### config.mk
export PLATFORM = asap7
export DESIGN_NAME = romulus_round_sched
export DESIGN_NICKNAME = d
export VERILOG_FILES = /design/src/rtl/romulus_round_sched_pkg.sv /design/src/rtl/romulus_round_sched_rc_lfsr.sv /design/src/rtl/romulus_round_sched.sv
export SDC_FILE = /design/constraint.sdc
export NUM_CORES = 1
export LEC_CHECK = 0
export ABC_AREA = 1
export ABC_CLOCK_PERIOD_IN_PS = 312
export BUFFER_PORTS_ARGS = -buffer_cell BUFx3_ASAP7_75t_R
export CORE_MARGIN = 1
export CORE_UTILIZATION = 53
export CORNER = TC
export DETAILED_ROUTE_END_ITERATION = 8
export GPL_ROUTABILITY_DRIVEN = 1
export MAX_ROUTING_LAYER = M5
export PLACE_DENSITY = 0.8
export SYNTH_ARGS = -nofsm -noshare
export SYNTH_HDL_FRONTEND = slang
export SYNTH_SLANG_ARGS = --single-unit
### constraint.sdc
# times in ps, capacitances in fF
create_clock -name clk -period 312 [get_ports clk]
set_clock_uncertainty 20 [all_clocks]
set_input_delay 31.2 -clock clk [delete_from_list [all_inputs] [get_ports clk]]
set_output_delay 31.2 -clock clk [all_outputs]
set_load 0.5 [all_outputs]
### src/rtl/romulus_round_sched_pkg.sv
// Shared configuration, state encoding and round-constant step for the
// Romulus Skinny-128-384+ round scheduler.
package romulus_round_sched_pkg;

    localparam int unsigned DEF_ROUNDS       = 40;
    localparam int unsigned DEF_RNDS_PER_CLK = 1;
    localparam int unsigned DEF_CNTW         = 6;
    localparam int unsigned RC_W             = 6;

    localparam logic [RC_W-1:0] RC_SEED = 6'h00;

    typedef enum logic [1:0] {
        ST_IDLE  = 2'b00,
        ST_ROUND = 2'b01,
        ST_DONE  = 2'b10
    } state_e;

    // Control triple shared by the X/Y/Z/S registers.
    typedef struct packed {
        logic rst;
        logic enc;
        logic en;
    } reg_ctrl_t;

    function automatic logic [RC_W-1:0] rc_step(input logic [RC_W-1:0] rc);
        return {rc[4:0], rc[5] ^ rc[4] ^ 1'b1};
    endfunction

endpackage

### src/rtl/romulus_round_sched_rc_lfsr.sv
// Round-constant LFSR: registered state plus RPC unrolled steps that produce
// this cycle's constants, earliest round in the most-significant slice.
module romulus_rc_lfsr
    import romulus_round_sched_pkg::*;
#(
    parameter int unsigned RPC = DEF_RNDS_PER_CLK,
    parameter int unsigned CW  = DEF_CNTW
) (
    input  logic            clk,
    input  logic            rst,
    input  logic            init,
    input  logic            adv,
    output logic [CW*RPC-1:0] constant
);

    logic [RC_W-1:0] rc_q;
    logic [RC_W-1:0] rc_d;
    logic [RC_W-1:0] rc_walk;

    always_ff @(posedge clk or negedge rst) begin
        if (!rst) begin
            rc_q <= RC_SEED;
        end else begin
            rc_q <= rc_d;
        end
    end

    always_comb begin
        rc_walk  = rc_q;
        constant = '0;
        for (int unsigned i = 0; i < RPC; i++) begin
            rc_walk = rc_step(rc_walk);
            constant[CW*(RPC-1-i) +: CW] = CW'(rc_walk);
        end
        rc_d = rc_q;
        if (init) begin
            rc_d = RC_SEED;
        end else if (adv) begin
            rc_d = rc_walk;
        end
    end

endmodule

### src/rtl/romulus_round_sched.sv
// Round scheduler: after one start, drives the X/Y/Z/S register controls and
// round constants for ROUNDS/RNDS_PER_CLK cycles, then pulses done.
module romulus_round_sched
    import romulus_round_sched_pkg::*;
#(
    parameter int unsigned ROUNDS       = DEF_ROUNDS,
    parameter int unsigned RNDS_PER_CLK = DEF_RNDS_PER_CLK,
    parameter int unsigned CNTW         = DEF_CNTW
) (
    input  logic                         clk,
    input  logic                         rst,
    input  logic                         start,
    output logic                         ready,
    input  logic                         hold,
    input  logic                         abort,
    output logic                         done,
    output logic                         busy,
    output logic                         xrst,
    output logic                         yrst,
    output logic                         zrst,
    output logic                         srst,
    output logic                         xenc,
    output logic                         yenc,
    output logic                         zenc,
    output logic                         senc,
    output logic                         xen,
    output logic                         yen,
    output logic                         zen,
    output logic                         sen,
    output logic [CNTW*RNDS_PER_CLK-1:0] constant
);

    localparam int unsigned NCYC  = ROUNDS / RNDS_PER_CLK;
    localparam int unsigned CNT_W = $clog2(NCYC + 1);
    localparam logic [CNT_W-1:0] LAST_CNT = CNT_W'(NCYC - 1);

    if ((ROUNDS % RNDS_PER_CLK) != 0) begin : g_bad_cfg
        $error("romulus_round_sched: ROUNDS must be a multiple of RNDS_PER_CLK");
    end

    state_e           state_q;
    state_e           state_d;
    logic [CNT_W-1:0] cnt_q;
    logic [CNT_W-1:0] cnt_d;
    reg_ctrl_t        ctrl;
    logic             done_c;
    logic             lfsr_init;
    logic             lfsr_adv;

    always_ff @(posedge clk or negedge rst) begin
        if (!rst) begin
            state_q <= ST_IDLE;
            cnt_q   <= '0;
        end else begin
            state_q <= state_d;
            cnt_q   <= cnt_d;
        end
    end

    // Next state, register controls and LFSR sequencing; abort overrides all.
    always_comb begin
        state_d   = state_q;
        cnt_d     = cnt_q;
        ctrl      = '0;
        done_c    = 1'b0;
        lfsr_init = 1'b0;
        lfsr_adv  = 1'b0;
        unique case (state_q)
            ST_IDLE: begin
                lfsr_init = 1'b1;
                if (start && !abort) begin
                    state_d = ST_ROUND;
                    cnt_d   = '0;
                end
            end
            ST_ROUND: begin
                ctrl.enc = 1'b1;
                if (abort) begin
                    state_d   = ST_IDLE;
                    lfsr_init = 1'b1;
                end else if (!hold) begin
                    ctrl.en  = 1'b1;
                    lfsr_adv = 1'b1;
                    cnt_d    = cnt_q + CNT_W'(1);
                    if (cnt_q == LAST_CNT) begin
                        state_d = ST_DONE;
                    end
                end
            end
            ST_DONE: begin
                lfsr_init = 1'b1;
                done_c    = !abort;
                state_d   = ST_IDLE;
            end
            default: begin
                state_d   = ST_IDLE;
                lfsr_init = 1'b1;
            end
        endcase
    end

    romulus_rc_lfsr #(
        .RPC (RNDS_PER_CLK),
        .CW  (CNTW)
    ) u_rc_lfsr (
        .clk      (clk),
        .rst      (rst),
        .init     (lfsr_init),
        .adv      (lfsr_adv),
        .constant (constant)
    );

    assign ready = (state_q == ST_IDLE);
    assign busy  = !ready;
    assign done  = done_c;

    assign xrst = ctrl.rst;
    assign yrst = ctrl.rst;
    assign zrst = ctrl.rst;
    assign srst = ctrl.rst;
    assign xenc = ctrl.enc;
    assign yenc = ctrl.enc;
    assign zenc = ctrl.enc;
    assign senc = ctrl.enc;
    assign xen  = ctrl.en;
    assign yen  = ctrl.en;
    assign zen  = ctrl.en;
    assign sen  = ctrl.en;

endmodule

== Yosys cells after proc, flatten, opt, wreduce, memory -nomap -nowiden ==
Cells that the tools add are included.

* Bitwise operators: 2
* Add/sub/neg operators: 1
* Equal/unequal tests: 8
* Muxes and demuxes: 18
* Reduce and logical (&&, ||, !) cells: 8

{| class="wikitable"
|+ Operators with widths
! operator !! count
|-
| $mux 6 || 5
|-
| $pmux 6 s2 || 1
|-
| $mux 2 || 5
|-
| $add 6x1->6 const B || 1
|-
| $eq 6x6->1 const B || 1
|-
| $mux 1 || 6
|-
| $ne 3x3->1 const B || 2
|-
| $ne 2x2->1 const B || 2
|-
| $pmux 2 s2 || 1
|-
| $reduce_and 4->1 || 1
|-
| $reduce_bool 2->1 || 2
|-
| $reduce_and 3->1 || 1
|-
| $eq 2x1->1 const B || 1
|-
| $eq 2x2->1 const B || 1
|-
| $logic_not 1->1 || 2
|-
| $logic_not 2->1 || 1
|-
| $ne 2x1->1 const B || 1
|-
| $logic_and 1x1->1 || 1
|-
| $not 1->1 || 1
|-
| $xor 1x1->1 || 1
|}

* Output and inout port bits: 21
* Bits in registers: 14
* Input bits: 5
* Word-level logic and storage cells: 40

== Logic depth before layout (Yosys ltp) ==
Gate-level depths: netlist of run 1.

* Depth in word-level cells: 5
* Depth in mapped cells: 6
* Mapped depth without buffers: 6

== Hierarchy ==
A second synthesis of run 1 with hierarchy kept.

* Cells, all modules: 100
* Area, all modules: 13.166 um2

{| class="wikitable"
|+ Modules (own cells, without submodules)
! module !! area each (um2) !! times used !! cells an instance !! sequential area each (um2)
|-
| romulus_round_sched || 8.311 || 1 || 65 || 3.033
|-
| romulus_rc_lfsr || 4.855 || 1 || 35 || 2.274
|}

== Worst setup path after synthesis of run 1 ==
OpenSTA, ideal clock, no wires.

* Kind: flip-flop to flip-flop
* Start point: register state_q[1]
* End point: register cnt_q[1]
* Path buffers: 0
* Cell stages (with the launch flop): 7
* Arrival time: 200.7 ps
* Setup slack: 67.2 ps
* Clock period less this slack: 244.8 ps
* Required time: 268.0 ps
* Cells stage by stage: DFFASRHQNx1 INVx3 NOR2x2 NAND2x2 INVx4 AO21x1 AOI21x1

* Word-level cells in the longest chain between the ends: 3
* Elaborated cells on any way between the ends: 8
* Classes of those cells: eq/ne (4); mux (1); reduce/logical (3)

{| class="wikitable"
|+ Ends and longest elaborated chain
! element !! line !! text
|-
| start, declared || romulus_round_sched.sv:41 || <nowiki>state_e state_q;</nowiki>
|-
| start signal, assigned || romulus_round_sched.sv:55 || <nowiki>state_q <= state_d;</nowiki>
|-
| $eq 2x1->1 / $logic_not 2->1 (equally long branches) || romulus_round_sched.sv:68 || <nowiki>unique case (state_q)</nowiki>
|-
| $ne 2x2->1 (no line), or another cell as far along || n/a ||
|-
| $reduce_and 4->1 (no line) || n/a ||
|-
| end signal, assigned || romulus_round_sched.sv:56 || <nowiki>cnt_q <= cnt_d;</nowiki>
|-
| end, declared || romulus_round_sched.sv:43 || <nowiki>logic [CNT_W-1:0] cnt_q;</nowiki>
|}

Several ways; a longest one is shown, not always the timed one.
A chain may end at the register's enable or synchronous reset.

== Worst setup path in the final report of run 1 ==
* Start point: register state_q[1]
* End point: output port zen

* Word-level cells in the longest chain between the ends: 2

{| class="wikitable"
|+ Ends and longest elaborated chain
! element !! line !! text
|-
| $eq 2x1->1 || romulus_round_sched.sv:68 ||
|-
| $mux 2 || romulus_round_sched.sv:68 ||
|-
| end, declared || romulus_round_sched.sv:28 || <nowiki>output logic zen,</nowiki>
|}

No other way between the ends.

==> results of run 1 <==
==> critical path, stage by stage (launching register included) <==
cell                     delay (ps)
DFFASRHQNx1_ASAP7_75t_R          78
INVx3_ASAP7_75t_R                18
NOR2x2_ASAP7_75t_R               22
NAND2x2_ASAP7_75t_R              37
INVx4_ASAP7_75t_R                22
BUFx3_ASAP7_75t_R                23
==> per-stage QoR <==
stage	std cells	hold slack, ps	worst slack (ps)
after global placement	155	12.75	57.20
final	161	6.431	15.77
after detailed placement	155	12.75	53.56
after CTS	161	6.248	15.88
after global routing	161	7.295	6.220
after floorplan	113	-9.963	67.22
==> metal layers <==
| metal | vias up | track usage [%] |
|---|---|---|
| M7 | - | - |
| M6 | 0 | - |
| M5 | 0 | 3.739 |
| M4 | 22 | 1.701 |
| M3 | 44 | 11.45 |
| M2 | 428 | 12.58 |
| M1 | 328 | - |
==> logic make-up after synthesis <==
kind of cell	Yosys count	share of synthesized area, %
buf+inv	33	15.23
other cells	2	0.6719
xor+xnor	2	2.464
compound gates	18	16.91
flops	14	40.76
simple gates	28	23.96
==> worst paths after layout <==
check,startpoint,to,slack (ps),cells past startpoint
max reg2reg,state_q[1],cnt_q[1],54,6
min reg2reg,u_rc_lfsr.rc_q[5],u_rc_lfsr.rc_q[5],37,1
max,state_q[1],zen,16,5
max in group asynchronous,rst,state_q[0],236,4
min in group asynchronous,rst,u_rc_lfsr.rc_q[0],16,4
min,hold,u_rc_lfsr.rc_q[5],6,3
==> flip-flops by register name, indices dropped and copies added, names as in the netlist <==
| name | cells |
|---|---|
| state_q | 2 |
| cnt_q | 6 |
| u_rc_lfsr.rc_q | 6 |
==> power by group <==
part | leakage [nW] | switching [W] | internal [W] | total (W)
Combinational | 8.79 | 0.0000422 | 0.0000372 | 0.0000795
Sequential | 2.07 | 0.0000113 | 0.0000476 | 0.0000589
Clock | 0.205 | 0.0000157 | 0.00000997 | 0.0000256
==> cells in the mapped netlist <==
library cell / n / area [sq um]
AO21x1_ASAP7_75t_R: 3 / 0.2624
XNOR2x2_ASAP7_75t_R: 1 / 0.1604
INVx3_ASAP7_75t_R: 1 / 0.07290
OAI22x1_ASAP7_75t_R: 4 / 0.5832
AND3x1_ASAP7_75t_R: 1 / 0.08748
INVx2_ASAP7_75t_R: 2 / 0.1166
XOR2x2_ASAP7_75t_R: 1 / 0.1604
BUFx2_ASAP7_75t_R: 15 / 1.094
AO22x1_ASAP7_75t_R: 5 / 0.6561
INVx4_ASAP7_75t_R: 1 / 0.08748
NAND2x1_ASAP7_75t_R: 8 / 0.6998
TIELOx1_ASAP7_75t_R: 1 / 0.04374
AOI21x1_ASAP7_75t_R: 4 / 0.4666
INVx1_ASAP7_75t_R: 14 / 0.6124
AND2x2_ASAP7_75t_R: 3 / 0.2624
NOR2x1_ASAP7_75t_R: 6 / 0.5249
NAND3x1_ASAP7_75t_R: 4 / 0.6415
NOR2x2_ASAP7_75t_R: 2 / 0.2916
NAND2x2_ASAP7_75t_R: 2 / 0.2916
NOR3x1_ASAP7_75t_R: 2 / 0.3208
DFFASRHQNx1_ASAP7_75t_R: 14 / 5.307
TIEHIx1_ASAP7_75t_R: 1 / 0.04374
OAI21x1_ASAP7_75t_R: 2 / 0.2333
==> final cells by class <==
| type | count | area share [%] |
|---|---|---|
| well taps | 36 | 6.581 |
| multi-input cells | 48 | 35.37 |
| clock buffers | 3 | 1.371 |
| flip-flops and latches | 14 | 33.27 |
| repair buffers | 24 | 12.89 |
| tie cells | 18 | 4.936 |
| inverters | 18 | 5.576 |
==> what timing repair did <==
action	in CTS	in global routing
hold buffers	3	0
resized for setup	0	0
hold endpoints to repair	14	0
==> results.yml, run 1 <==
drt:
  wl_cell_microns: 1.292
  detail-route-antenna-nets: 0
  wl_m3_microns: 106
  first_pass_iters: 2
  wl_m2_microns: 75
  initialDrtViolationCount: 24
  detailroute.via_count: 822
  m4RoutedLength_microns: 11
  route.detailed.drc: 0
  via_per_inst: 5.106
  dr.max_layer_used: "M5"
  routed_wl_microns: 208
clock_tree:
  cts_sinks: 14
  clkLatencyLatePin_ps: 41
  cts_tree: "done"
  cts_inserted_buffers: 3
  clock_path_buffers: 2
  clock_tree.htree_level_count: 1
  ctsRootBufferMaster: "BUFx2_ASAP7_75t_R"
  cts_setup_buffers: 0
  clkSlewWorstSetupHoldPaths_ps: 23
timing:
  final-max-slew-violation-count: 0
  timing.final.hold_violations: 0
  max_freq_mhz: 3376
  slew_headroom_pct: 81.25
  timing.final.crit_share_pct: 94.94
  min_period_ps: 296.2
  timing.final.setup_violations: 0
  grt_setup_unrepaired: "no"
  worst_pin_slew_ps: 60.00
  timing.setup.tns_ps: 0
layout:
  finish.net_count: 132
  n_antenna_cell: 0
  synthToLayoutAreaGrowth_pct: 22.51
  fillerInstances: 135
  multiInputGateArea_sq_um: 5.642
  final_layout_size_suffix_gt1_share_pct: 32.00
  layout.cells.most_common_list: "BUFx3_ASAP7_75t_R, INVx1_ASAP7_75t_R, DFFASRHQNx1_ASAP7_75t_R, TIEHIx1_ASAP7_75t_R, NAND2x1_ASAP7_75t_R"
  layout.cell_area.non_filler_sq_um: 15.95
  regArea_sq_um: 5.307
  layout.core_utilization_pct: 66.79
  layout_commonest_cell: "BUFx3_ASAP7_75t_R"
placement:
  detailed_place.area_sq_um: 15.51
  globalplace.congestion: 0.4937
  port_bufs: 21
  post-dp-hpwl_microns: 168.8
floorplanning:
  dieArea_sq_um: 48.39
  num_rows: 18
  die_h_microns: 6.956
  initial_utilization_pct: 54.52
  floorplan.die.width_microns: 6.956
  io-pin-count: 26
  core_area_sq_um: 23.88
yosys:
  yosysSeqAreaShare_pct: 40.76
  yosysUniqueCellTypes: 23
  postSynthRegisterBits: 14
  synth-warning-count: 1
  netlist_instances: 97
  post_synth_instance_area_sq_um: 13.02
  postSynthAreaPerCell_sq_um: 0.1342
critical_path:
  timing.critical_path.from_type: "flop"
  worst-path-max-fanout: 12
  worstSetupEndpointType: "primary output"
  path_class: "reg2out"
  crit_required_ps: 261
  worst_ep_arrival_time_ps: 245
status:
  run_status: "finished clean"
grt:
  first_global_vias: 819
  grt-ovfl-total: 0
  grt_usage_pct: 7.791
  grt_max_degree: 15
  first_pass_grt_wire_length_microns: 369
power:
  vdd_drop_max_mv: 3.730
  design_power_total_w: 0.0001640
  cellLeakagePower_nw: 11.06
  powerDensity_nw_per_um2: 10280
hold_path:
  worstHoldPathType: "in2reg"
run:
  max-cap-violations: 0
Power figures use the tool's default switching activity.
==> inputs of run 2 (changes only) <==
--- a/config.mk
+++ b/config.mk
@@ -6,7 +6,7 @@
 export NUM_CORES = 1
 export LEC_CHECK = 0
 export ABC_AREA = 1
-export ABC_CLOCK_PERIOD_IN_PS = 312
+export ABC_CLOCK_PERIOD_IN_PS = 318
 export BUFFER_PORTS_ARGS = -buffer_cell BUFx3_ASAP7_75t_R
 export CORE_MARGIN = 1
 export CORE_UTILIZATION = 53
==> constraint.sdc (replaced) <==
# times in ps, capacitances in fF
create_clock -name clk -period 318 [get_ports clk]
set_clock_uncertainty 20 [all_clocks]
set_input_delay 31.8 -clock clk [delete_from_list [all_inputs] [get_ports clk]]
set_output_delay 31.8 -clock clk [all_outputs]
set_load 0.5 [all_outputs]
==> results.yml, run 2 (synthesis gave the netlist of run 1 again) <==
timing:
  final-max-slew-violation-count: 0
  timing.final.crit_share_pct: 93.57
  min_period_ps: 297.5
  timing.final.setup_violations: 0
  slew_headroom_pct: 81.17
  max_freq_mhz: 3361
  worst_pin_slew_ps: 60.25
  timing.final.hold_violations: 0
  timing.setup.tns_ps: 0
  grt_setup_unrepaired: "no"
  setup_slack_of_the_critical_path_after_layout_ps: 20.46
grt:
  grt_usage_pct: 7.072
  grt_max_degree: 15
  grt-ovfl-total: 0
  first_global_vias: 804
  first_pass_grt_wire_length_microns: 343
placement:
  post-dp-hpwl_microns: 168.2
  detailedPlace.worstSlack_ps: 59.52
  globalplace.congestion: 0.4936
  port_bufs: 21
drt:
  first_pass_iters: 2
  wl_m2_microns: 76
  wl_cell_microns: 1.250
  m4RoutedLength_microns: 13
  route.detailed.drc: 0
  initialDrtViolationCount: 26
  detailroute.via_count: 826
  routed_wl_microns: 200
  wl_m3_microns: 96
  dr.max_layer_used: "M5"
  via_per_inst: 5.163
  detail-route-antenna-nets: 0
layout:
  n_antenna_cell: 0
  finish.net_count: 131
  layout_commonest_cell: "BUFx3_ASAP7_75t_R"
  layout.cells.most_common_list: "BUFx3_ASAP7_75t_R, INVx1_ASAP7_75t_R, DFFASRHQNx1_ASAP7_75t_R, TIEHIx1_ASAP7_75t_R, NAND2x1_ASAP7_75t_R"
  reg.largest.list: "cnt_q x6, u_rc_lfsr.rc_q x6, state_q x2"
  synthToLayoutAreaGrowth_pct: 21.95
  layout.core_utilization_pct: 66.48
  final_layout_size_suffix_gt1_share_pct: 31.45
clock_tree:
  clkSlewWorstSetupHoldPaths_ps: 24
  cts_inserted_buffers: 3
  cts_setup_buffers: 0
  clock_path_buffers: 2
  cts_sinks: 14
  clkLatencyLatePin_ps: 41
  cts_tree: "done"
  clock_tree.htree_level_count: 1
  ctsRootBufferMaster: "BUFx2_ASAP7_75t_R"
run:
  max-cap-violations: 0
critical_path:
  worst-path-max-fanout: 12
  critical_path_buf_inv_count: 3
  timing.critical_path.cells: "INVx3 > NOR2x2 > NAND2x2 > INVx4 > BUFx3"
  timing.critical_path.from_type: "flop"
  worstSetupEndpointType: "primary output"
  crit_required_ps: 266
  path_class: "reg2out"
  worst_ep_arrival_time_ps: 246
  critical-path-max-stage-delay_ps: 79
  worst_path_max_delay_cell: "DFFASRHQNx1_ASAP7_75t_R"
  worst_path_dominant_cell_family: "flip-flops"
floorplanning:
  io-pin-count: 26
  dieArea_sq_um: 48.39
  initial_utilization_pct: 54.52
  die_h_microns: 6.956
  floorplan.die.width_microns: 6.956
  num_rows: 18
  core_area_sq_um: 23.88
power:
  powerDensity_nw_per_um2: 10100
  vdd_drop_max_mv: 3.443
  cellLeakagePower_nw: 10.99
  design_power_total_w: 0.0001604
hold_path:
  worstHoldPathType: "in2async"
status:
  run_status: "finished clean"
-- run 2: area by class of cell --
type	count	area [sq um]
tap	36	1.050
tie	18	0.7873
clock buffer	3	0.2187
inverter	18	0.8894
timing repair buffer	23	1.983
sequential	14	5.307
fill	137	8.004
multi-input combinational	48	5.642
-- run 2: stage by stage --
step,hold slack [ps],cell area (sq um),std cells
2_1_floorplan,-9.363,13.72,113
3_3_place_gp,13.34,15.51,155
3_5_place_dp,13.33,15.51,155
4_1_cts,0.4932,15.88,160
5_1_grt,2.631,15.88,160
6_report,0.7033,15.88,160
-- run 2: report_power, final --
part	internal [W]	leakage (nW)	switching (W)
Combinational	0.0000364	8.72	0.0000414
Sequential	0.0000467	2.07	0.0000109
Clock	0.00000979	0.205	0.0000152
-- run 2: worst reg2reg max path, delay by kind of cell (launching register included) --
kind / cells / stage delay (ps)
simple gates: 2 / 60
compound gates: 2 / 42
buf+inv: 2 / 42
flops: 1 / 79
-- run 2: final timing paths --
kind	from	endpoint	slack (ps)	cells past startpoint
max	state_q[1]	zen	20	5
min	rst	u_rc_lfsr.rc_q[0]	0.7	3
max reg2reg	state_q[1]	cnt_q[1]	58	6
min reg2reg	u_rc_lfsr.rc_q[5]	u_rc_lfsr.rc_q[5]	37	1
max in group asynchronous	rst	cnt_q[3]	258	3
min in group clk	hold	u_rc_lfsr.rc_q[5]	7	3
-- run 2: metal layers --
| metal | vias to the layer above | global-route usage, % |
|---|---|---|
| M1 | 326 | - |
| M2 | 434 | 11.64 |
| M3 | 44 | 10.35 |
| M4 | 22 | 1.786 |
| M5 | 0 | 2.957 |
| M6 | 0 | - |
| M7 | - | - |
-- run 2: repair_timing --
action,4_1_cts,5_1_grt
hold endpoints to repair,14,0
setup endpoints to repair,0,0
hold buffers,2,0
resized for setup,0,0
